Note: the PDK is modified. The flow below ran on IHP SG13G2 with a modified .lib file, in which the cells' delays, pin capacitances and power were randomly rescaled. The results are therefore not those of the original IHP SG13G2. The other PDK files (.lef, .gds, wire RC) are unchanged.

`src/rtl/switch_port_gen2_if.sv`:
```
// Bundle of link ingress/egress, arbiter and fabric signals for one switch port.
// slave is the port's view; master is the environment driving it.
interface switch_port_gen2_if #(
    parameter int unsigned N_PORTS    = 4,
    parameter int unsigned DATA_W     = 8,
    parameter int unsigned FIFO_DEPTH = 16
);
    localparam int unsigned PKT_W = 2 * N_PORTS + DATA_W;
    localparam int unsigned AW    = $clog2(FIFO_DEPTH);

    logic               valid_in;
    logic               ready_in;
    logic [N_PORTS-1:0] source_in;
    logic [N_PORTS-1:0] target_in;
    logic [DATA_W-1:0]  data_in;

    logic               valid_out;
    logic               ready_out;
    logic [N_PORTS-1:0] source_out;
    logic [N_PORTS-1:0] target_out;
    logic [DATA_W-1:0]  data_out;
    logic               tx_done;

    logic               request;
    logic [N_PORTS-1:0] request_target;
    logic [PKT_W-1:0]   request_data;
    logic               grant;

    logic               internal_valid;
    logic               internal_ready;
    logic [PKT_W-1:0]   internal_data;

    logic [AW:0]        fifo_count;
    logic [15:0]        drop_count;

    modport master (
        output valid_in, source_in, target_in, data_in, ready_out, grant,
               internal_valid, internal_data,
        input  ready_in, valid_out, source_out, target_out, data_out, tx_done,
               request, request_target, request_data, internal_ready,
               fifo_count, drop_count
    );

    modport slave (
        input  valid_in, source_in, target_in, data_in, ready_out, grant,
               internal_valid, internal_data,
        output ready_in, valid_out, source_out, target_out, data_out, tx_done,
               request, request_target, request_data, internal_ready,
               fifo_count, drop_count
    );
endinterface

```
`src/rtl/switch_port_gen2.sv`:
```
// Switch port: legality-checked ingress FIFO presented to the arbiter, plus a
// valid/ready egress register fed from the fabric.
module switch_port_gen2 #(
    parameter int unsigned N_PORTS      = 4,
    parameter int unsigned DATA_W       = 8,
    parameter int unsigned FIFO_DEPTH   = 16,
    parameter int unsigned PORT_ID      = 0,
    parameter bit          BACKPRESSURE = 1'b1
) (
    input logic               i_clk,
    input logic               i_rst_n,
    switch_port_gen2_if.slave port_if
);
    localparam int unsigned PKT_W = 2 * N_PORTS + DATA_W;
    localparam int unsigned AW    = $clog2(FIFO_DEPTH);
    localparam logic [AW:0]        DepthCnt = (AW + 1)'(FIFO_DEPTH);
    localparam logic [N_PORTS-1:0] OwnBit   = N_PORTS'(1) << PORT_ID;

    logic [PKT_W-1:0] r_mem [FIFO_DEPTH];
    logic [AW-1:0]    r_wr_ptr;
    logic [AW-1:0]    r_rd_ptr;
    logic [AW:0]      r_count;
    logic [15:0]      r_drop_cnt;
    logic             r_valid_out;
    logic             r_tx_done;
    logic [PKT_W-1:0] r_out_pkt;

    logic             w_full;
    logic             w_empty;
    logic             w_src_onehot;
    logic             w_legal;
    logic             w_ready_in;
    logic             w_accept;
    logic             w_push;
    logic             w_drop;
    logic             w_pop;
    logic             w_internal_ready;
    logic [PKT_W-1:0] w_head;

    assign w_full  = (r_count == DepthCnt);
    assign w_empty = (r_count == '0);

    assign w_src_onehot = (port_if.source_in != '0) &&
                          ((port_if.source_in & (port_if.source_in - N_PORTS'(1))) == '0);
    assign w_legal = w_src_onehot && (port_if.source_in == OwnBit) &&
                     (port_if.target_in != '0) &&
                     ((port_if.target_in & port_if.source_in) == '0);

    assign w_ready_in = BACKPRESSURE ? !w_full : 1'b1;
    assign w_accept   = port_if.valid_in && w_ready_in;
    // A full FIFO drops even if grant frees a slot this cycle: no bypass path.
    assign w_push     = w_accept && w_legal && !w_full;
    assign w_drop     = w_accept && !w_push;
    assign w_pop      = port_if.grant && !w_empty;

    assign w_internal_ready = !r_valid_out || port_if.ready_out;
    assign w_head           = w_empty ? '0 : r_mem[r_rd_ptr];

    always_ff @(posedge i_clk) begin
        if (i_rst_n && w_push) begin
            r_mem[r_wr_ptr] <= {port_if.source_in, port_if.target_in, port_if.data_in};
        end
    end

    always_ff @(posedge i_clk) begin
        if (!i_rst_n) begin
            r_wr_ptr    <= '0;
            r_rd_ptr    <= '0;
            r_count     <= '0;
            r_drop_cnt  <= '0;
            r_valid_out <= 1'b0;
            r_tx_done   <= 1'b0;
            r_out_pkt   <= '0;
        end else begin
            if (w_push) begin
                r_wr_ptr <= r_wr_ptr + 1'b1;
            end
            if (w_pop) begin
                r_rd_ptr <= r_rd_ptr + 1'b1;
            end
            unique case ({w_push, w_pop})
                2'b10:   r_count <= r_count + 1'b1;
                2'b01:   r_count <= r_count - 1'b1;
                default: r_count <= r_count;
            endcase
            if (w_drop && (r_drop_cnt != 16'hFFFF)) begin
                r_drop_cnt <= r_drop_cnt + 16'd1;
            end

            r_tx_done <= r_valid_out && port_if.ready_out;
            if (port_if.internal_valid && w_internal_ready) begin
                r_valid_out <= 1'b1;
                r_out_pkt   <= port_if.internal_data;
            end else if (port_if.ready_out) begin
                r_valid_out <= 1'b0;
            end
        end
    end

    assign port_if.ready_in       = w_ready_in;
    assign port_if.request        = !w_empty;
    assign port_if.request_data   = w_head;
    assign port_if.request_target = w_head[DATA_W +: N_PORTS];
    assign port_if.internal_ready = w_internal_ready;
    assign port_if.valid_out      = r_valid_out;
    assign port_if.source_out     = r_out_pkt[DATA_W + N_PORTS +: N_PORTS];
    assign port_if.target_out     = r_out_pkt[DATA_W +: N_PORTS];
    assign port_if.data_out       = r_out_pkt[DATA_W-1:0];
    assign port_if.tx_done        = r_tx_done;
    assign port_if.fifo_count     = r_count;
    assign port_if.drop_count     = r_drop_cnt;
endmodule

```
`src/flat_wrapper.sv`:
```
// flat-port wrapper written by rule: the top's interface ports become plain ports
module switch_port_gen2_flat 
#(
    parameter int unsigned N_PORTS      = 4,
    parameter int unsigned DATA_W       = 8,
    parameter int unsigned FIFO_DEPTH   = 16,
    parameter int unsigned PORT_ID      = 0,
    parameter bit          BACKPRESSURE = 1'b1
)
  (i_clk, i_rst_n, port_if_valid_in, port_if_source_in, port_if_target_in, port_if_data_in, port_if_ready_out, port_if_grant, port_if_internal_valid, port_if_internal_data, port_if_ready_in, port_if_valid_out, port_if_source_out, port_if_target_out, port_if_data_out, port_if_tx_done, port_if_request, port_if_request_target, port_if_request_data, port_if_internal_ready, port_if_fifo_count, port_if_drop_count);
  switch_port_gen2_if #(.N_PORTS(N_PORTS), .DATA_W(DATA_W), .FIFO_DEPTH(FIFO_DEPTH)) port_if_i ();
  input logic i_clk;
  input logic i_rst_n;
  input wire logic [$bits(port_if_i.valid_in)-1:0] port_if_valid_in;
  input wire logic [$bits(port_if_i.source_in)-1:0] port_if_source_in;
  input wire logic [$bits(port_if_i.target_in)-1:0] port_if_target_in;
  input wire logic [$bits(port_if_i.data_in)-1:0] port_if_data_in;
  input wire logic [$bits(port_if_i.ready_out)-1:0] port_if_ready_out;
  input wire logic [$bits(port_if_i.grant)-1:0] port_if_grant;
  input wire logic [$bits(port_if_i.internal_valid)-1:0] port_if_internal_valid;
  input wire logic [$bits(port_if_i.internal_data)-1:0] port_if_internal_data;
  output wire logic [$bits(port_if_i.ready_in)-1:0] port_if_ready_in;
  output wire logic [$bits(port_if_i.valid_out)-1:0] port_if_valid_out;
  output wire logic [$bits(port_if_i.source_out)-1:0] port_if_source_out;
  output wire logic [$bits(port_if_i.target_out)-1:0] port_if_target_out;
  output wire logic [$bits(port_if_i.data_out)-1:0] port_if_data_out;
  output wire logic [$bits(port_if_i.tx_done)-1:0] port_if_tx_done;
  output wire logic [$bits(port_if_i.request)-1:0] port_if_request;
  output wire logic [$bits(port_if_i.request_target)-1:0] port_if_request_target;
  output wire logic [$bits(port_if_i.request_data)-1:0] port_if_request_data;
  output wire logic [$bits(port_if_i.internal_ready)-1:0] port_if_internal_ready;
  output wire logic [$bits(port_if_i.fifo_count)-1:0] port_if_fifo_count;
  output wire logic [$bits(port_if_i.drop_count)-1:0] port_if_drop_count;
  assign port_if_i.valid_in = port_if_valid_in;
  assign port_if_i.source_in = port_if_source_in;
  assign port_if_i.target_in = port_if_target_in;
  assign port_if_i.data_in = port_if_data_in;
  assign port_if_i.ready_out = port_if_ready_out;
  assign port_if_i.grant = port_if_grant;
  assign port_if_i.internal_valid = port_if_internal_valid;
  assign port_if_i.internal_data = port_if_internal_data;
  assign port_if_ready_in = port_if_i.ready_in;
  assign port_if_valid_out = port_if_i.valid_out;
  assign port_if_source_out = port_if_i.source_out;
  assign port_if_target_out = port_if_i.target_out;
  assign port_if_data_out = port_if_i.data_out;
  assign port_if_tx_done = port_if_i.tx_done;
  assign port_if_request = port_if_i.request;
  assign port_if_request_target = port_if_i.request_target;
  assign port_if_request_data = port_if_i.request_data;
  assign port_if_internal_ready = port_if_i.internal_ready;
  assign port_if_fifo_count = port_if_i.fifo_count;
  assign port_if_drop_count = port_if_i.drop_count;
  switch_port_gen2 #(.N_PORTS(N_PORTS), .DATA_W(DATA_W), .FIFO_DEPTH(FIFO_DEPTH), .PORT_ID(PORT_ID), .BACKPRESSURE(BACKPRESSURE)) u_core (.i_clk(i_clk), .i_rst_n(i_rst_n), .port_if(port_if_i));
endmodule
```
`config.mk`:
```
export PLATFORM = ihp-sg13g2
export DESIGN_NAME = switch_port_gen2_flat
export DESIGN_NICKNAME = d
export VERILOG_FILES = /design/src/rtl/switch_port_gen2_if.sv /design/src/rtl/switch_port_gen2.sv /design/src/flat_wrapper.sv
export SDC_FILE = /design/constraint.sdc
export NUM_CORES = 1
export LEC_CHECK = 0
export BUFFER_PORTS_ARGS = -buffer_cell sg13g2_buf_2
export CAP_MARGIN = 20
export CORE_MARGIN = 20
export CORE_UTILIZATION = 60
export DETAILED_ROUTE_END_ITERATION = 16
export GPL_TIMING_DRIVEN = 0
export HOLD_SLACK_MARGIN = 0.08
export LIB_FILES = /design/modified/sg13g2_stdcell_typ_1p20V_25C.lib
export MAX_ROUTING_LAYER = Metal4
export PLACE_DENSITY = 0.82
export SKIP_CTS_REPAIR_TIMING = 1
export SYNTH_ARGS = -nofsm -noshare
export SYNTH_HDL_FRONTEND = slang
export SYNTH_SLANG_ARGS = --single-unit
```
`constraint.sdc`:
```
create_clock -name i_clk -period 2.23 [get_ports i_clk]
set_input_delay 0.223 -clock i_clk [delete_from_list [all_inputs] [get_ports i_clk]]
set_output_delay 0.223 -clock i_clk [all_outputs]
set_load 0.005 [all_outputs]
```
`ihp-sg13g2_excerpts/config.mk`:
```
# Excerpt of ihp-sg13g2/config.mk
# A value set with ?= is a default, which the design's own settings replace.
export DONT_USE_CELLS += \
sg13g2_lgcp_1 \
sg13g2_sighold \
sg13g2_slgcp_1 \
sg13g2_dfrbp_2
export CORE_MARGIN ?= 17.5
export PLACE_DENSITY ?= 0.65
export MIN_ROUTING_LAYER    ?= Metal2
export MAX_ROUTING_LAYER    ?= Metal5
```
`ihp-sg13g2_excerpts/tech.lef`:
```
# Excerpt of ihp-sg13g2/lef/sg13g2_tech.lef
LAYER Metal1
  TYPE ROUTING ;
  DIRECTION HORIZONTAL ;
  PITCH 0.42 ;
  WIDTH 0.16 ;
END Metal1
LAYER Metal2
  TYPE ROUTING ;
  DIRECTION VERTICAL ;
  PITCH 0.48 ;
  WIDTH 0.20 ;
END Metal2
LAYER Metal3
  TYPE ROUTING ;
  DIRECTION HORIZONTAL ;
  PITCH 0.42 ;
  WIDTH 0.20 ;
END Metal3
LAYER Metal4
  TYPE ROUTING ;
  DIRECTION VERTICAL ;
  PITCH 0.48 ;
  WIDTH 0.20 ;
END Metal4
LAYER Metal5
  TYPE ROUTING ;
  DIRECTION HORIZONTAL ;
  PITCH 0.42 ;
  WIDTH 0.20 ;
END Metal5
# Excerpt of ihp-sg13g2/lef/sg13g2_stdcell.lef
SITE CoreSite
  CLASS CORE ;
  SIZE 0.48 BY 3.78 ;
END CoreSite
```
`ihp-sg13g2_excerpts/setRC.tcl`:
```
# Excerpt of ihp-sg13g2/setRC.tcl
# kohm/um and pF/um, for estimates until the routed wires are extracted.
set_layer_rc -layer Metal2 -resistance 2.53519E-03 -capacitance 1.69121E-04
set_layer_rc -layer Metal3 -resistance 1.54329E-03 -capacitance 1.82832E-04
set_layer_rc -layer Metal4 -resistance 6.31424E-04 -capacitance 1.66454E-04
set_layer_rc -layer Metal5 -resistance 6.84051E-04 -capacitance 8.57431E-05
set_wire_rc -signal -resistance 2.07259E-03 -capacitance 1.73072E-04
set_wire_rc -clock -resistance 2.48603E-03 -capacitance 1.44812E-04
```
`ihp-sg13g2_excerpts/modified/cells.lib`:
```
/* Modified .lib (not the original IHP SG13G2 values) */
/* Excerpt of the modified library that the flow read. Cells: for some kinds of gate, the type with
   the most total area after synthesis. It also covers part of the worst setup path after layout.
   Some of that path's arcs have their delay table, with only the index points near the path's slews
   and loads. Of an arc's conditions, only those that set its delay on the path are kept. The other
   tables are samples, cut to their first index points. Other cells, attributes and tables are
   omitted. */
/* /design/modified/sg13g2_stdcell_typ_1p20V_25C.lib (modified) */
library (sg13g2_stdcell_typ_1p20V_25C) {
  delay_model : table_lookup;
  capacitive_load_unit (1,pf);
  leakage_power_unit : "1pW";
  time_unit : "1ns";
  voltage_unit : "1V";
  input_threshold_pct_fall : 50;
  input_threshold_pct_rise : 50;
  nom_voltage : 1.2;
  output_threshold_pct_fall : 50;
  output_threshold_pct_rise : 50;
  slew_lower_threshold_pct_fall : 20;
  slew_lower_threshold_pct_rise : 20;
  slew_upper_threshold_pct_fall : 80;
  slew_upper_threshold_pct_rise : 80;
  power_lut_template (POWER_7x7ds1) {
    variable_1 : input_transition_time;
    variable_2 : total_output_net_capacitance;
  }
  lu_table_template (TIMING_DELAY_7x7ds1) {
    variable_1 : input_net_transition;
    variable_2 : total_output_net_capacitance;
  }
  power_lut_template (passive_POWER_7x1ds1) {
    variable_1 : input_transition_time;
  }
  cell (sg13g2_a21oi_1) {
    area : 9.072;
    cell_leakage_power : 168.281;
    pin (Y) {
      direction : "output";
      function : "!((A1*A2)+B1)";
      timing () {
        related_pin : "A1";
        timing_sense : negative_unate;
        timing_type : combinational;
        cell_rise (TIMING_DELAY_7x7ds1) {
          index_1 ("0.0186, 0.0966, 0.174");
          index_2 ("0.001, 0.0234");
          values ( \
            "0.0300225, 0.11437", \
            "0.0464946, 0.135144", \
            "0.0555114, 0.152609" \
          );
        }
      }
    }
    pin (A1) {
      direction : "input";
      capacitance : 0.0029235;
    }
    pin (A2) {
      direction : "input";
      capacitance : 0.00295801;
    }
    pin (B1) {
      direction : "input";
      capacitance : 0.00279194;
    }
  }
  cell (sg13g2_and2_1) {
    area : 9.072;
    cell_leakage_power : 222.928;
    pin (X) {
      direction : "output";
      function : "(A*B)";
      timing () {
        related_pin : "B";
        timing_sense : positive_unate;
        timing_type : combinational;
        cell_fall (TIMING_DELAY_7x7ds1) {
          index_1 ("0.0186, 0.0966");
          index_2 ("0.001, 0.0234, 0.039");
          values ( \
            "0.0565292, 0.108528, 0.140777", \
            "0.0895766, 0.142616, 0.174997" \
          );
        }
      }
    }
    pin (A) {
      direction : "input";
      capacitance : 0.00279682;
    }
    pin (B) {
      direction : "input";
      capacitance : 0.00278973;
    }
  }
  cell (sg13g2_buf_1) {
    area : 7.2576;
    pin (X) {
      direction : "output";
      function : "A";
      timing () {
        related_pin : "A";
        timing_sense : positive_unate;
        timing_type : combinational;
        cell_rise (TIMING_DELAY_7x7ds1) {
          index_1 ("0.0186, 0.0966");
          index_2 ("0.0648, 0.108, 0.18, 0.3");
          values ( \
            "0.184655, 0.280775, 0.440974, 0.707735", \
            "0.211752, 0.308019, 0.468141, 0.73516" \
          );
        }
      }
    }
    pin (A) {
      direction : "input";
      capacitance : 0.00196915;
    }
  }
  cell (sg13g2_buf_2) {
    area : 9.072;
    pin (X) {
      direction : "output";
      function : "A";
      timing () {
        related_pin : "A";
        timing_sense : positive_unate;
        timing_type : combinational;
        cell_rise (TIMING_DELAY_7x7ds1) {
          index_1 ("0.0186, 0.0966, 0.174, 0.3294, 0.6408");
          index_2 ("0.001, 0.0468, 0.078, 0.1296");
          values ( \
            "0.0448546, 0.100962, 0.135974, 0.193534", \
            "0.0748067, 0.131778, 0.166752, 0.224273", \
            "0.0941864, 0.152343, 0.18737, 0.244962", \
            "0.122234, 0.183774, 0.21823, 0.275487", \
            "0.16075, 0.230199, 0.264294, 0.320978" \
          );
        }
        cell_fall (TIMING_DELAY_7x7ds1) {
          index_1 ("0.0186, 0.0966, 0.174");
          index_2 ("0.001, 0.0468, 0.078");
          values ( \
            "0.0488382, 0.0980544, 0.126165", \
            "0.077863, 0.128119, 0.156298", \
            "0.0969456, 0.148726, 0.177026" \
          );
        }
      }
    }
    pin (A) {
      direction : "input";
      capacitance : 0.00227876;
    }
  }
  cell (sg13g2_buf_8) {
    area : 23.5872;
    cell_leakage_power : 734.251;
    pin (X) {
      direction : "output";
      function : "A";
    }
    pin (A) {
      direction : "input";
      capacitance : 0.00745223;
    }
  }
  cell (sg13g2_dfrbpq_1) {
    area : 48.9888;
    cell_leakage_power : 592.199;
    pin (Q) {
      direction : "output";
      function : "IQ";
      timing () {
        related_pin : "CLK";
        timing_sense : non_unate;
        timing_type : rising_edge;
        cell_rise (TIMING_DELAY_7x7ds1) {
          index_1 ("0.0186, 0.0966, 0.174");
          index_2 ("0.001, 0.0234, 0.039");
          values ( \
            "0.12505, 0.177245, 0.211898", \
            "0.155106, 0.207762, 0.242507", \
            "0.175642, 0.2282, 0.262937" \
          );
        }
      }
    }
    pin (CLK) {
      direction : "input";
      capacitance : 0.00271429;
      internal_power () {
        rise_power (passive_POWER_7x1ds1) {
          index_1 ("0.0186, 0.0966");
          values ( \
            "0.0134771, 0.0130058" \
          );
        }
      }
    }
    pin (D) {
      direction : "input";
      capacitance : 0.00139123;
    }
    pin (RESET_B) {
      direction : "input";
      capacitance : 0.00498493;
    }
    ff (IQ,IQN) {
      clear : "RESET_B'";
      clocked_on : "CLK";
      next_state : "D";
    }
  }
  cell (sg13g2_inv_1) {
    area : 5.4432;
    cell_leakage_power : 103.325;
    pin (Y) {
      direction : "output";
      function : "!(A)";
      timing () {
        related_pin : "A";
        timing_sense : negative_unate;
        timing_type : combinational;
        cell_rise (TIMING_DELAY_7x7ds1) {
          index_1 ("0.0186, 0.0966");
          index_2 ("0.001, 0.0234, 0.039");
          values ( \
            "0.0156292, 0.0645216, 0.0973841", \
            "0.0302734, 0.096808, 0.13098" \
          );
        }
      }
    }
    pin (A) {
      direction : "input";
      capacitance : 0.00321154;
    }
  }
  cell (sg13g2_mux2_1) {
    area : 18.144;
    cell_leakage_power : 330.094;
    pin (X) {
      direction : "output";
      function : "(!S*A0)+(S*A1)";
      internal_power () {
        related_pin : "S";
        rise_power (POWER_7x7ds1) {
          index_1 ("0.0186, 0.0966");
          index_2 ("0.001, 0.0234, 0.039");
          values ( \
            "0.00907677, 0.00945737, 0.00948487", \
            "0.00898543, 0.00934673, 0.00940513" \
          );
        }
      }
    }
    pin (A0) {
      direction : "input";
      capacitance : 0.00283616;
    }
    pin (A1) {
      direction : "input";
      capacitance : 0.0029423;
    }
    pin (S) {
      direction : "input";
      capacitance : 0.00515132;
    }
  }
  cell (sg13g2_mux4_1) {
    area : 38.1024;
    pin (X) {
      direction : "output";
      function : "(A0*(!S0*!S1))+(A1*(S0*!S1))+(A2*(!S0*S1))+(A3*(S0*S1))";
      timing () {
        related_pin : "S0";
        timing_sense : negative_unate;
        timing_type : combinational;
        when : "(A2 * !A3 * S1)";
        cell_fall (TIMING_DELAY_7x7ds1) {
          index_1 ("0.0966, 0.174, 0.3294");
          index_2 ("0.001, 0.0234");
          values ( \
            "0.18051, 0.242728", \
            "0.199957, 0.262108", \
            "0.228573, 0.290576" \
          );
        }
      }
    }
    pin (A0) {
      direction : "input";
      capacitance : 0.00283805;
    }
    pin (A1) {
      direction : "input";
      capacitance : 0.00281493;
    }
    pin (A2) {
      direction : "input";
      capacitance : 0.00283667;
    }
    pin (A3) {
      direction : "input";
      capacitance : 0.00289967;
    }
    pin (S0) {
      direction : "input";
      capacitance : 0.00841376;
    }
    pin (S1) {
      direction : "input";
      capacitance : 0.00511841;
    }
  }
  cell (sg13g2_nand3_1) {
    area : 9.072;
    cell_leakage_power : 148.214;
    pin (Y) {
      direction : "output";
      function : "!(A*B*C)";
      timing () {
        related_pin : "A";
        timing_sense : negative_unate;
        timing_type : combinational;
        cell_rise (TIMING_DELAY_7x7ds1) {
          index_1 ("0.0186, 0.0966");
          index_2 ("0.001, 0.0234");
          values ( \
            "0.026131, 0.0911749", \
            "0.0502801, 0.135015" \
          );
        }
      }
    }
    pin (A) {
      direction : "input";
      capacitance : 0.00267819;
    }
    pin (B) {
      direction : "input";
      capacitance : 0.00279883;
    }
    pin (C) {
      direction : "input";
      capacitance : 0.00277063;
    }
  }
  cell (sg13g2_nor2b_1) {
    area : 9.072;
    cell_leakage_power : 247.49;
    pin (Y) {
      direction : "output";
      function : "!(A+!B_N)";
      timing () {
        related_pin : "A";
        timing_sense : negative_unate;
        timing_type : combinational;
        cell_rise (TIMING_DELAY_7x7ds1) {
          index_1 ("0.0186, 0.0966");
          index_2 ("0.001, 0.0234");
          values ( \
            "0.0296705, 0.141194", \
            "0.0489334, 0.170822" \
          );
        }
      }
      internal_power () {
        related_pin : "B_N";
        rise_power (POWER_7x7ds1) {
          index_1 ("0.0186, 0.0966, 0.174");
          index_2 ("0.001, 0.0234");
          values ( \
            "0.00724729, 0.00752511", \
            "0.00708181, 0.00743741", \
            "0.00702641, 0.00735304" \
          );
        }
      }
    }
    pin (A) {
      direction : "input";
      capacitance : 0.00248496;
    }
    pin (B_N) {
      direction : "input";
      capacitance : 0.00192604;
    }
  }
  cell (sg13g2_o21ai_1) {
    area : 9.072;
    cell_leakage_power : 183.628;
    pin (Y) {
      direction : "output";
      function : "!((A1+A2)*B1)";
      timing () {
        related_pin : "A1";
        timing_sense : negative_unate;
        timing_type : combinational;
        cell_rise (TIMING_DELAY_7x7ds1) {
          index_1 ("0.0186, 0.0966");
          index_2 ("0.001, 0.0234, 0.039");
          values ( \
            "0.0668415, 0.223627, 0.330984", \
            "0.0953483, 0.256032, 0.363672" \
          );
        }
      }
    }
    pin (A1) {
      direction : "input";
      capacitance : 0.00387728;
    }
    pin (A2) {
      direction : "input";
      capacitance : 0.00384169;
    }
    pin (B1) {
      direction : "input";
      capacitance : 0.00369107;
    }
  }
  cell (sg13g2_or2_1) {
    area : 9.072;
    cell_leakage_power : 144.768;
    pin (X) {
      direction : "output";
      function : "(A+B)";
      timing () {
        related_pin : "A";
        timing_sense : positive_unate;
        timing_type : combinational;
        cell_rise (TIMING_DELAY_7x7ds1) {
          index_1 ("0.0186, 0.0966, 0.174");
          index_2 ("0.001, 0.0234, 0.039");
          values ( \
            "0.0315654, 0.068511, 0.0928334", \
            "0.052377, 0.0896157, 0.113968", \
            "0.0657983, 0.103524, 0.127853" \
          );
        }
      }
    }
    pin (A) {
      direction : "input";
      capacitance : 0.00224656;
    }
    pin (B) {
      direction : "input";
      capacitance : 0.00209038;
    }
  }
  cell (sg13g2_tiehi) {
    area : 7.2576;
    cell_leakage_power : 120.197;
    pin (L_HI) {
      direction : "output";
      function : "1";
    }
  }
  cell (sg13g2_xnor2_1) {
    area : 14.5152;
    cell_leakage_power : 233.72;
    pin (Y) {
      direction : "output";
      function : "!(A^B)";
      timing () {
        related_pin : "A";
        timing_sense : non_unate;
        timing_type : combinational;
        cell_rise (TIMING_DELAY_7x7ds1) {
          index_1 ("0.0186, 0.0966, 0.174");
          index_2 ("0.001, 0.0234, 0.039");
          values ( \
            "0.0331816, 0.113713, 0.168572", \
            "0.0499821, 0.133336, 0.188416", \
            "0.0604188, 0.150284, 0.20584" \
          );
        }
      }
    }
    pin (A) {
      direction : "input";
      capacitance : 0.00668993;
    }
    pin (B) {
      direction : "input";
      capacitance : 0.00605509;
    }
  }
}
```
(results with the modified .lib)
# [After elaboration in Yosys (flattened, before gate mapping)]
# Memories as Yosys holds them, arrays and structs flattened. A register that Yosys moved wholly into a read port is not among the register bits.
# Cells that the tools add are included.
[classes] n_addsub=6 eq_ne=5 muxes=8 bitwise_logic=2 n_reduce_logical=25
[ops] operator="$add 16x1->16 const B" count=1
[ops] operator="$mux 16" count=1
[ops] operator="$ne 16x16->1 const B" count=1
[ops] operator="$logic_and 1x1->1" count=13
[ops] operator="$pmux 5 s2" count=1
[ops] operator="$add 4x1->4 const B" count=2
[ops] operator="$and 4x4->4" count=2
[ops] operator="$logic_not 4->1" count=2
[ops] operator="$mux 4" count=2
[ops] operator="$reduce_bool 4->1" count=2
[ops] operator="$add 5x1->5 const B" count=1
[ops] operator="$eq 5x5->1 const B" count=1
[ops] operator="$logic_not 5->1" count=1
[ops] operator="$sub 5x1->5 const B" count=1
[ops] operator="$eq 4x1->1 const B" count=1
[ops] operator="$logic_not 1->1" count=4
[ops] operator="$mux 1" count=4
[ops] operator="$reduce_bool 2->1" count=2
[ops] operator="$sub 4x1->4 const B" count=1
[ops] operator="$eq 2x1->1 const B" count=1
[ops] operator="$eq 2x2->1 const B" count=1
[ops] operator="$logic_or 1x1->1" count=1
[totals] regBits=47 mem_bits_rw=256 in_bits=38 output_inout_bits=62 wordCells=54 n_memories=1
[memory_table] memory="u_core.r_mem" words=16 word_bits=16 rd=1 rd_ports_with_merged_regs=1 write_ports=1 line="switch_port_gen2.sv:19" text="logic [PKT_W-1:0] r_mem [FIFO_DEPTH];"

# [Longest topological paths before layout]
[depth] word_depth=12 depth_mapped=10 depth_no_buf=5

# [Worst setup path before layout]
# OpenSTA, ideal clock, no wires.
[synth_path] path_kind="input port to flip-flop" from="input port_if_source_in[2]" to="memory u_core.r_mem[5][10] (netlist name)" setup_ns=0.096 arrival_time_ns=1.062 setup_slack_ns=1.072 path_stages=9 n_path_buf=4 path_cell_list="nor4_2 nand3_1 buf_4 nor2_2 buf_8 and4_1 buf_8 buf_16 mux2_1"
[synth_between] elab_chain_cells=12 word_cells_on_any_way=16
[synth_lines] element="start: declaration" line="flat_wrapper.sv:15" text="input wire logic [$bits(port_if_i.source_in)-1:0] port_if_source_in;"
[synth_lines] element="$sub 4x1->4" line="switch_port_gen2.sv:44" text="((port_if.source_in & (port_if.source_in - N_PORTS'(1))) == '0);"
[synth_lines] element="$and 4x4->4" line="switch_port_gen2.sv:44"
[synth_lines] element="$logic_not 4->1" line="switch_port_gen2.sv:44"
[synth_lines] element="$logic_and 1x1->1" line="switch_port_gen2.sv:43" text="assign w_src_onehot = (port_if.source_in != '0) &&"
[synth_lines] element="$logic_and 1x1->1 (2 in series)" line="switch_port_gen2.sv:45" text="assign w_legal = w_src_onehot && (port_if.source_in == OwnBit) &&"
[synth_lines] element="$logic_and 1x1->1 *" line="switch_port_gen2.sv:46" text="(port_if.target_in != '0) &&"
[synth_lines] element="$logic_and 1x1->1 * (2 in series)" line="switch_port_gen2.sv:52" text="assign w_push = w_accept && w_legal && !w_full;"
[synth_lines] element="$logic_and 1x1->1 *" line="switch_port_gen2.sv:60" text="if (i_rst_n && w_push) begin"
[synth_lines] element="$mux 1 *" line="switch_port_gen2.sv:60"
[synth_lines] element="$mux 1 (implied by the code) *" line="switch_port_gen2.sv:61" text="r_mem[r_wr_ptr] <= {port_if.source_in, port_if.target_in, port_if.data_in};"
[synth_lines] element="end: declaration" line="switch_port_gen2.sv:19"
# Every way passes the cells marked *; elsewhere a longest branch is shown, timed or not.

# [Cells and area after synthesis, for the excerpt's cell types]
[synth_cell_usage] lib_cell="dfrbpq_1" count=307 total_area_um2=15039.6
[synth_cell_usage] lib_cell="mux2_1" count=190 total_area_um2=3447.4
[synth_cell_usage] lib_cell="mux4_1" count=77 total_area_um2=2933.9
[synth_cell_usage] lib_cell="nor2b_1" count=68 total_area_um2=616.9
[synth_cell_usage] lib_cell="buf_8" count=21 total_area_um2=495.3
[synth_cell_usage] lib_cell="buf_1" count=47 total_area_um2=341.1
[synth_cell_usage] lib_cell="and2_1" count=35 total_area_um2=317.5
[synth_cell_usage] lib_cell="buf_2" count=19 total_area_um2=172.4
[synth_cell_usage] lib_cell="a21oi_1" count=17 total_area_um2=154.2
[synth_cell_usage] lib_cell="or2_1" count=16 total_area_um2=145.2
[synth_cell_usage] lib_cell="xnor2_1" count=9 total_area_um2=130.6
[synth_cell_usage] lib_cell="o21ai_1" count=12 total_area_um2=108.9
[synth_cell_usage] lib_cell="nand3_1" count=11 total_area_um2=99.8
[synth_cell_usage] lib_cell="inv_1" count=14 total_area_um2=76.2
[synth_cell_usage] lib_cell="tiehi" count=1 total_area_um2=7.3
[synth_cell_usage] lib_cell="types not in the excerpt (21)" count=132 total_area_um2=1854.3
[synth_cell_usage] lib_cell="all cells" count=976 total_area_um2=25940.5

# [Slew, load and delay along the final worst setup path]
# Extracted parasitics: loads include the wires, and delays are computed at the effective capacitance, not at the whole load.
[layout_launch] path_kind="flip-flop to output port" launch_clock_arrival_ns=0.2260
[layout_arcs] lib_cell="dfrbpq_1" arc="CLK -> Q" edge_in_out="rise -> rise" wire_delay_in_ns=0.0000 input_transition_ns=0.0192 fanout=1 load_pF=0.0042 arc_delay_ns=0.1328
[layout_arcs] lib_cell="buf_2" arc="A -> X" edge_in_out="rise -> rise" wire_delay_in_ns=0.0000 input_transition_ns=0.0230 fanout=7 load_pF=0.0801 arc_delay_ns=0.1389
[layout_arcs] lib_cell="buf_2" arc="A -> X" edge_in_out="rise -> rise" wire_delay_in_ns=0.0019 input_transition_ns=0.1350 fanout=3 load_pF=0.0507 arc_delay_ns=0.1450
[layout_arcs] lib_cell="buf_1" arc="A -> X" edge_in_out="rise -> rise" wire_delay_in_ns=0.0011 input_transition_ns=0.0882 fanout=8 load_pF=0.1411 arc_delay_ns=0.3752
[layout_arcs] lib_cell="buf_2" arc="A -> X" edge_in_out="rise -> rise" wire_delay_in_ns=0.0013 input_transition_ns=0.4595 fanout=3 load_pF=0.0388 arc_delay_ns=0.1911
[layout_arcs] lib_cell="buf_1" arc="A -> X" edge_in_out="rise -> rise" wire_delay_in_ns=0.0007 input_transition_ns=0.0783 fanout=8 load_pF=0.0672 arc_delay_ns=0.2093
[layout_arcs] lib_cell="mux4_1" arc="S0 -> X" edge_in_out="rise -> fall" wire_delay_in_ns=0.0015 input_transition_ns=0.2222 fanout=1 load_pF=0.0076 arc_delay_ns=0.2272
[layout_arcs] lib_cell="and2_1" arc="B -> X" edge_in_out="fall -> fall" wire_delay_in_ns=0.0001 input_transition_ns=0.0412 fanout=1 load_pF=0.0116 arc_delay_ns=0.0909
[layout_arcs] lib_cell="buf_2" arc="A -> X" edge_in_out="fall -> fall" wire_delay_in_ns=0.0002 input_transition_ns=0.0443 fanout=1 load_pF=0.0081 arc_delay_ns=0.0661
[layout_path_end] arrival_time_ns=1.8096 required_time_ns=2.0070 setup_slack_ns=0.1974

(results with the modified .lib)
==> flow_metrics.tcl <==
set metrics [dict create \
    critical_path.cell_chain "buf_2, buf_2, buf_1, buf_2, buf_1, mux4_1, and2_1, buf_2" \
    vias_per_cell 5.97 \
    grt_usage_pct 15.0 \
    wirelength_mm 50.7 \
    antenna_found_initial 0 \
    hold_class "in2reg" \
    crit_family "buffers and inverters" \
    cp-end-kind "output port" \
    drt_iter0_drc 453 \
    startpoint_type "flip-flop" \
    final_cell_mix "dfrbpq_1 (307), tiehi (307), mux2_1 (190), buf_2 (107), buf_1 (102)" \
    rsz0062_at_grt "false" \
    grt_max_degree 9 \
    worst_slew_pin_slew_ns 0.484 \
    r2r_setup_slack_ns 0.52 \
    grt_pass1_vias 9445 \
    grt_pass1_wl_mm 74.3 \
    syn_to_final_growth_pct 21.2 \
    drive_gt1_share_pct 14.6 \
    seqPwrFrac_pct 55.9 \
    cts-root-buf "buf_8" \
    hold_end "u_core.port_if.valid_out$_SDFFE_PN0P_" \
    reg2reg_to "u_core.r_mem[8][9]$_DFFE_PP_" \
    path_buf_inv 6 \
    synthSimpleGateAreaFrac_pct 8.44 \
    synthXorXnorAreaFrac_pct 0.727 \
    die_width_microns 248 \
    cp_max_fo 8 \
    core_sq_um 42300 \
    io_pins 100 \
    cts_buffers 48 \
    fin_nets 1513 \
    share_comb_of_total_power_pct 6.7 \
    clkPwrFrac_pct 37.4 \
    initial_core_util_pct 61.3 \
    internal_power_mw 14.5 \
    grt_overflow 0 \
    clk_transition_reported_paths_ns 0.02 \
    clock_sinks 307 \
    worstRegToRegCells 13 \
    h-tree-depth 3 \
    path_common_cell "buf_2" \
    diodes 0 \
    clock_path_buffers 3 \
    critPathMaxStageDelay_ns 0.38 \
    yosysUniqueCellTypes 36 \
    numPortBuffers 88 \
    synthesis.area_sq_um 25900 \
    min_from "port_if_internal_valid" \
    wire_per_inst_microns 34.4 \
    finalCritPeriodShare_pct 91.1 \
    taps 0 \
    slew_headroom_pct 80.7 \
    worstSetupPathType "reg2out" \
    critPathSlowestCell "buf_1" \
    metal2_length_mm 27.1 \
    required_ns 2.01 \
    clock.fmax_ghz 0.492 \
    drv_cap 0 \
    final_cells 1475 \
    dieArea_sq_um 61500 \
    wl_metal4_mm 1.72 \
    skew_ns 0.00853 \
    hpwl_mm 38.2 \
    synth_flop_cell "dfrbpq_1" \
    synth_seq_cells 307 \
    finalSetupViolations 0 \
    globalplace.congestion 0.663 \
    firstDrtPassIters 5 \
    synth-seq-area-share_pct 58.0 \
    placed_cells 1425 \
    num_rows 54 \
    switching_share_pct 12.5 \
    synth_compound_area_share_pct 1.34 \
    netSwitchingPower_mw 2.07 \
    synth_mux_area_share_pct 25.5 \
    leakage_nw 1570 \
    min_path_cells 3 \
    fanout_violations 0 \
    synth_comb_area_leader "multiplexers" \
    drv_slew 0 \
    vias 8802 \
    synth_cells 976 \
    postRouteAntennaNets 0 \
    fin_crit_ns 2.03 \
    routed-wl-metal3_mm 21.9 \
    irDropWorstVdd_uv 9150 \
    cp.arrival_ns 1.81 \
    cts_tree "done" \
    postSynthAreaPerCell_sq_um 26.6 \
    hold_viol_final 0 \
    status "completed" \
    fin_tns_setup_ns 0 \
    drc 0 \
    worstSkewPairLatency_ns 0.23 \
    yosysWarnings 1 \
    dieHeight_microns 248 \
    regToRegStartpoint "u_core.port_if.fifo_count[0]$_SDFFE_PN0P_" \
    p_per_area_nw_per_um2 529 \
]
==> area by class of cell <==
type                            instances  area (sq um)
Sequential cell                       307         15000
Fill cell                            1620         10900
Multi-Input combinational cell        550          9350
Tie cell                              307          2230
Clock buffer                           50          2070
Buffer                                104          1470
Timing Repair Buffer                  143          1200
Inverter                               14          76.2
==> synth_stat cells (all sizes together) (4+ instances only) <==
cell type  count  area, sq um
nand4          6         65.3
a221oi         4         58.1
and4          13          189
and2          35          318
o21ai         12          109
mux4          77         2930
or3            9          114
mux2         202         3690
nand2          9         68.9
or4            4         58.1
inv           14         76.2
dfrbpq       307        15000
a21oi         17          154
xor2           4         58.1
nor4          11          174
or2           16          145
nand3         11         99.8
xnor2          9          131
nor2          31          229
buf          104         1470
nor2b         70          642
==> worst max-delay path by stage <==
stage	startpoint	endpoint	slack [ns]	cells past startpoint
floorplan	port_if_source_in[2]	u_core.r_mem[5][10]$_DFFE_PP_	1.07	9
detailed placement	flip-flop	port_if_request_data[12]	0.45	8
finish	flip-flop	port_if_request_data[13]	0.20	8
global placement	flip-flop	port_if_request_target[0]	0.80	7
global route	flip-flop	port_if_request_data[12]	0.12	8
CTS	flip-flop	port_if_request_data[12]	0.19	8
==> worst min-delay path, cell delays in order <==
cell and delay, ns:
buf_2 0.05, inv_1 0.02, a21oi_1 0.03
==> registers in the layout, summed over array words and instances, names as in the netlist, named ones only <==
name	flops
u_core.r_mem	256
u_core.port_if.fifo_count	5
u_core.port_if.valid_out	1
u_core.port_if.drop_count	16
u_core.r_rd_ptr	4
u_core.r_out_pkt	16
u_core.r_wr_ptr	4
u_core.port_if.tx_done	1
==> routing by layer <==
metal	vias up	share of wire [%]	global-route usage (%)
Metal2	4114	53	27.1
Metal3	188	43	16.7
Metal5	-	0	-
Metal4	0	3.4	0.632
Metal1	4500	-	-
==> metrics by stage <==
| step | utilization (%) | power (mW) | worst slack, ns | hold slack (ns) | cell area [sq um] |
|---|---|---|---|---|---|
| floorplan | - | 10.0 | 1.07 | 0.203 | 28200 |
| global placement | 68.4 | 10.4 | 0.804 | 0.210 | 29000 |
| detailed placement | 69.4 | 10.4 | 0.445 | 0.213 | 29400 |
| CTS | 74.3 | 16.6 | 0.191 | 0.109 | 31400 |
| global route | 74.3 | 16.9 | 0.122 | 0.0995 | 31400 |
| finish | 74.3 | 16.6 | 0.197 | 0.125 | 31400 |
==> cell families (layout without fill, tap and decap cells) <==
family                    count (synthesis)  after routing
muxes                                   279            279
other                                     1            307
xor gates and xnor gates                 13             13
DFF                                     307            307
and+or+nand+nor                         223            223
buffers and inverters                   118            311
AOI/OAI and AO/OA                        35             35
==> power groups by stage <==
stage	sequential (mW)	clock, mW	combinational, mW
floorplan	9.34	0	0.684
global placement	9.34	0	1.02
detailed placement	9.35	0	1.10
CTS	9.29	6.22	1.11
global route	9.29	6.40	1.19
finish	9.29	6.22	1.11
No activity file was read; power rests on OpenSTA's default activity.
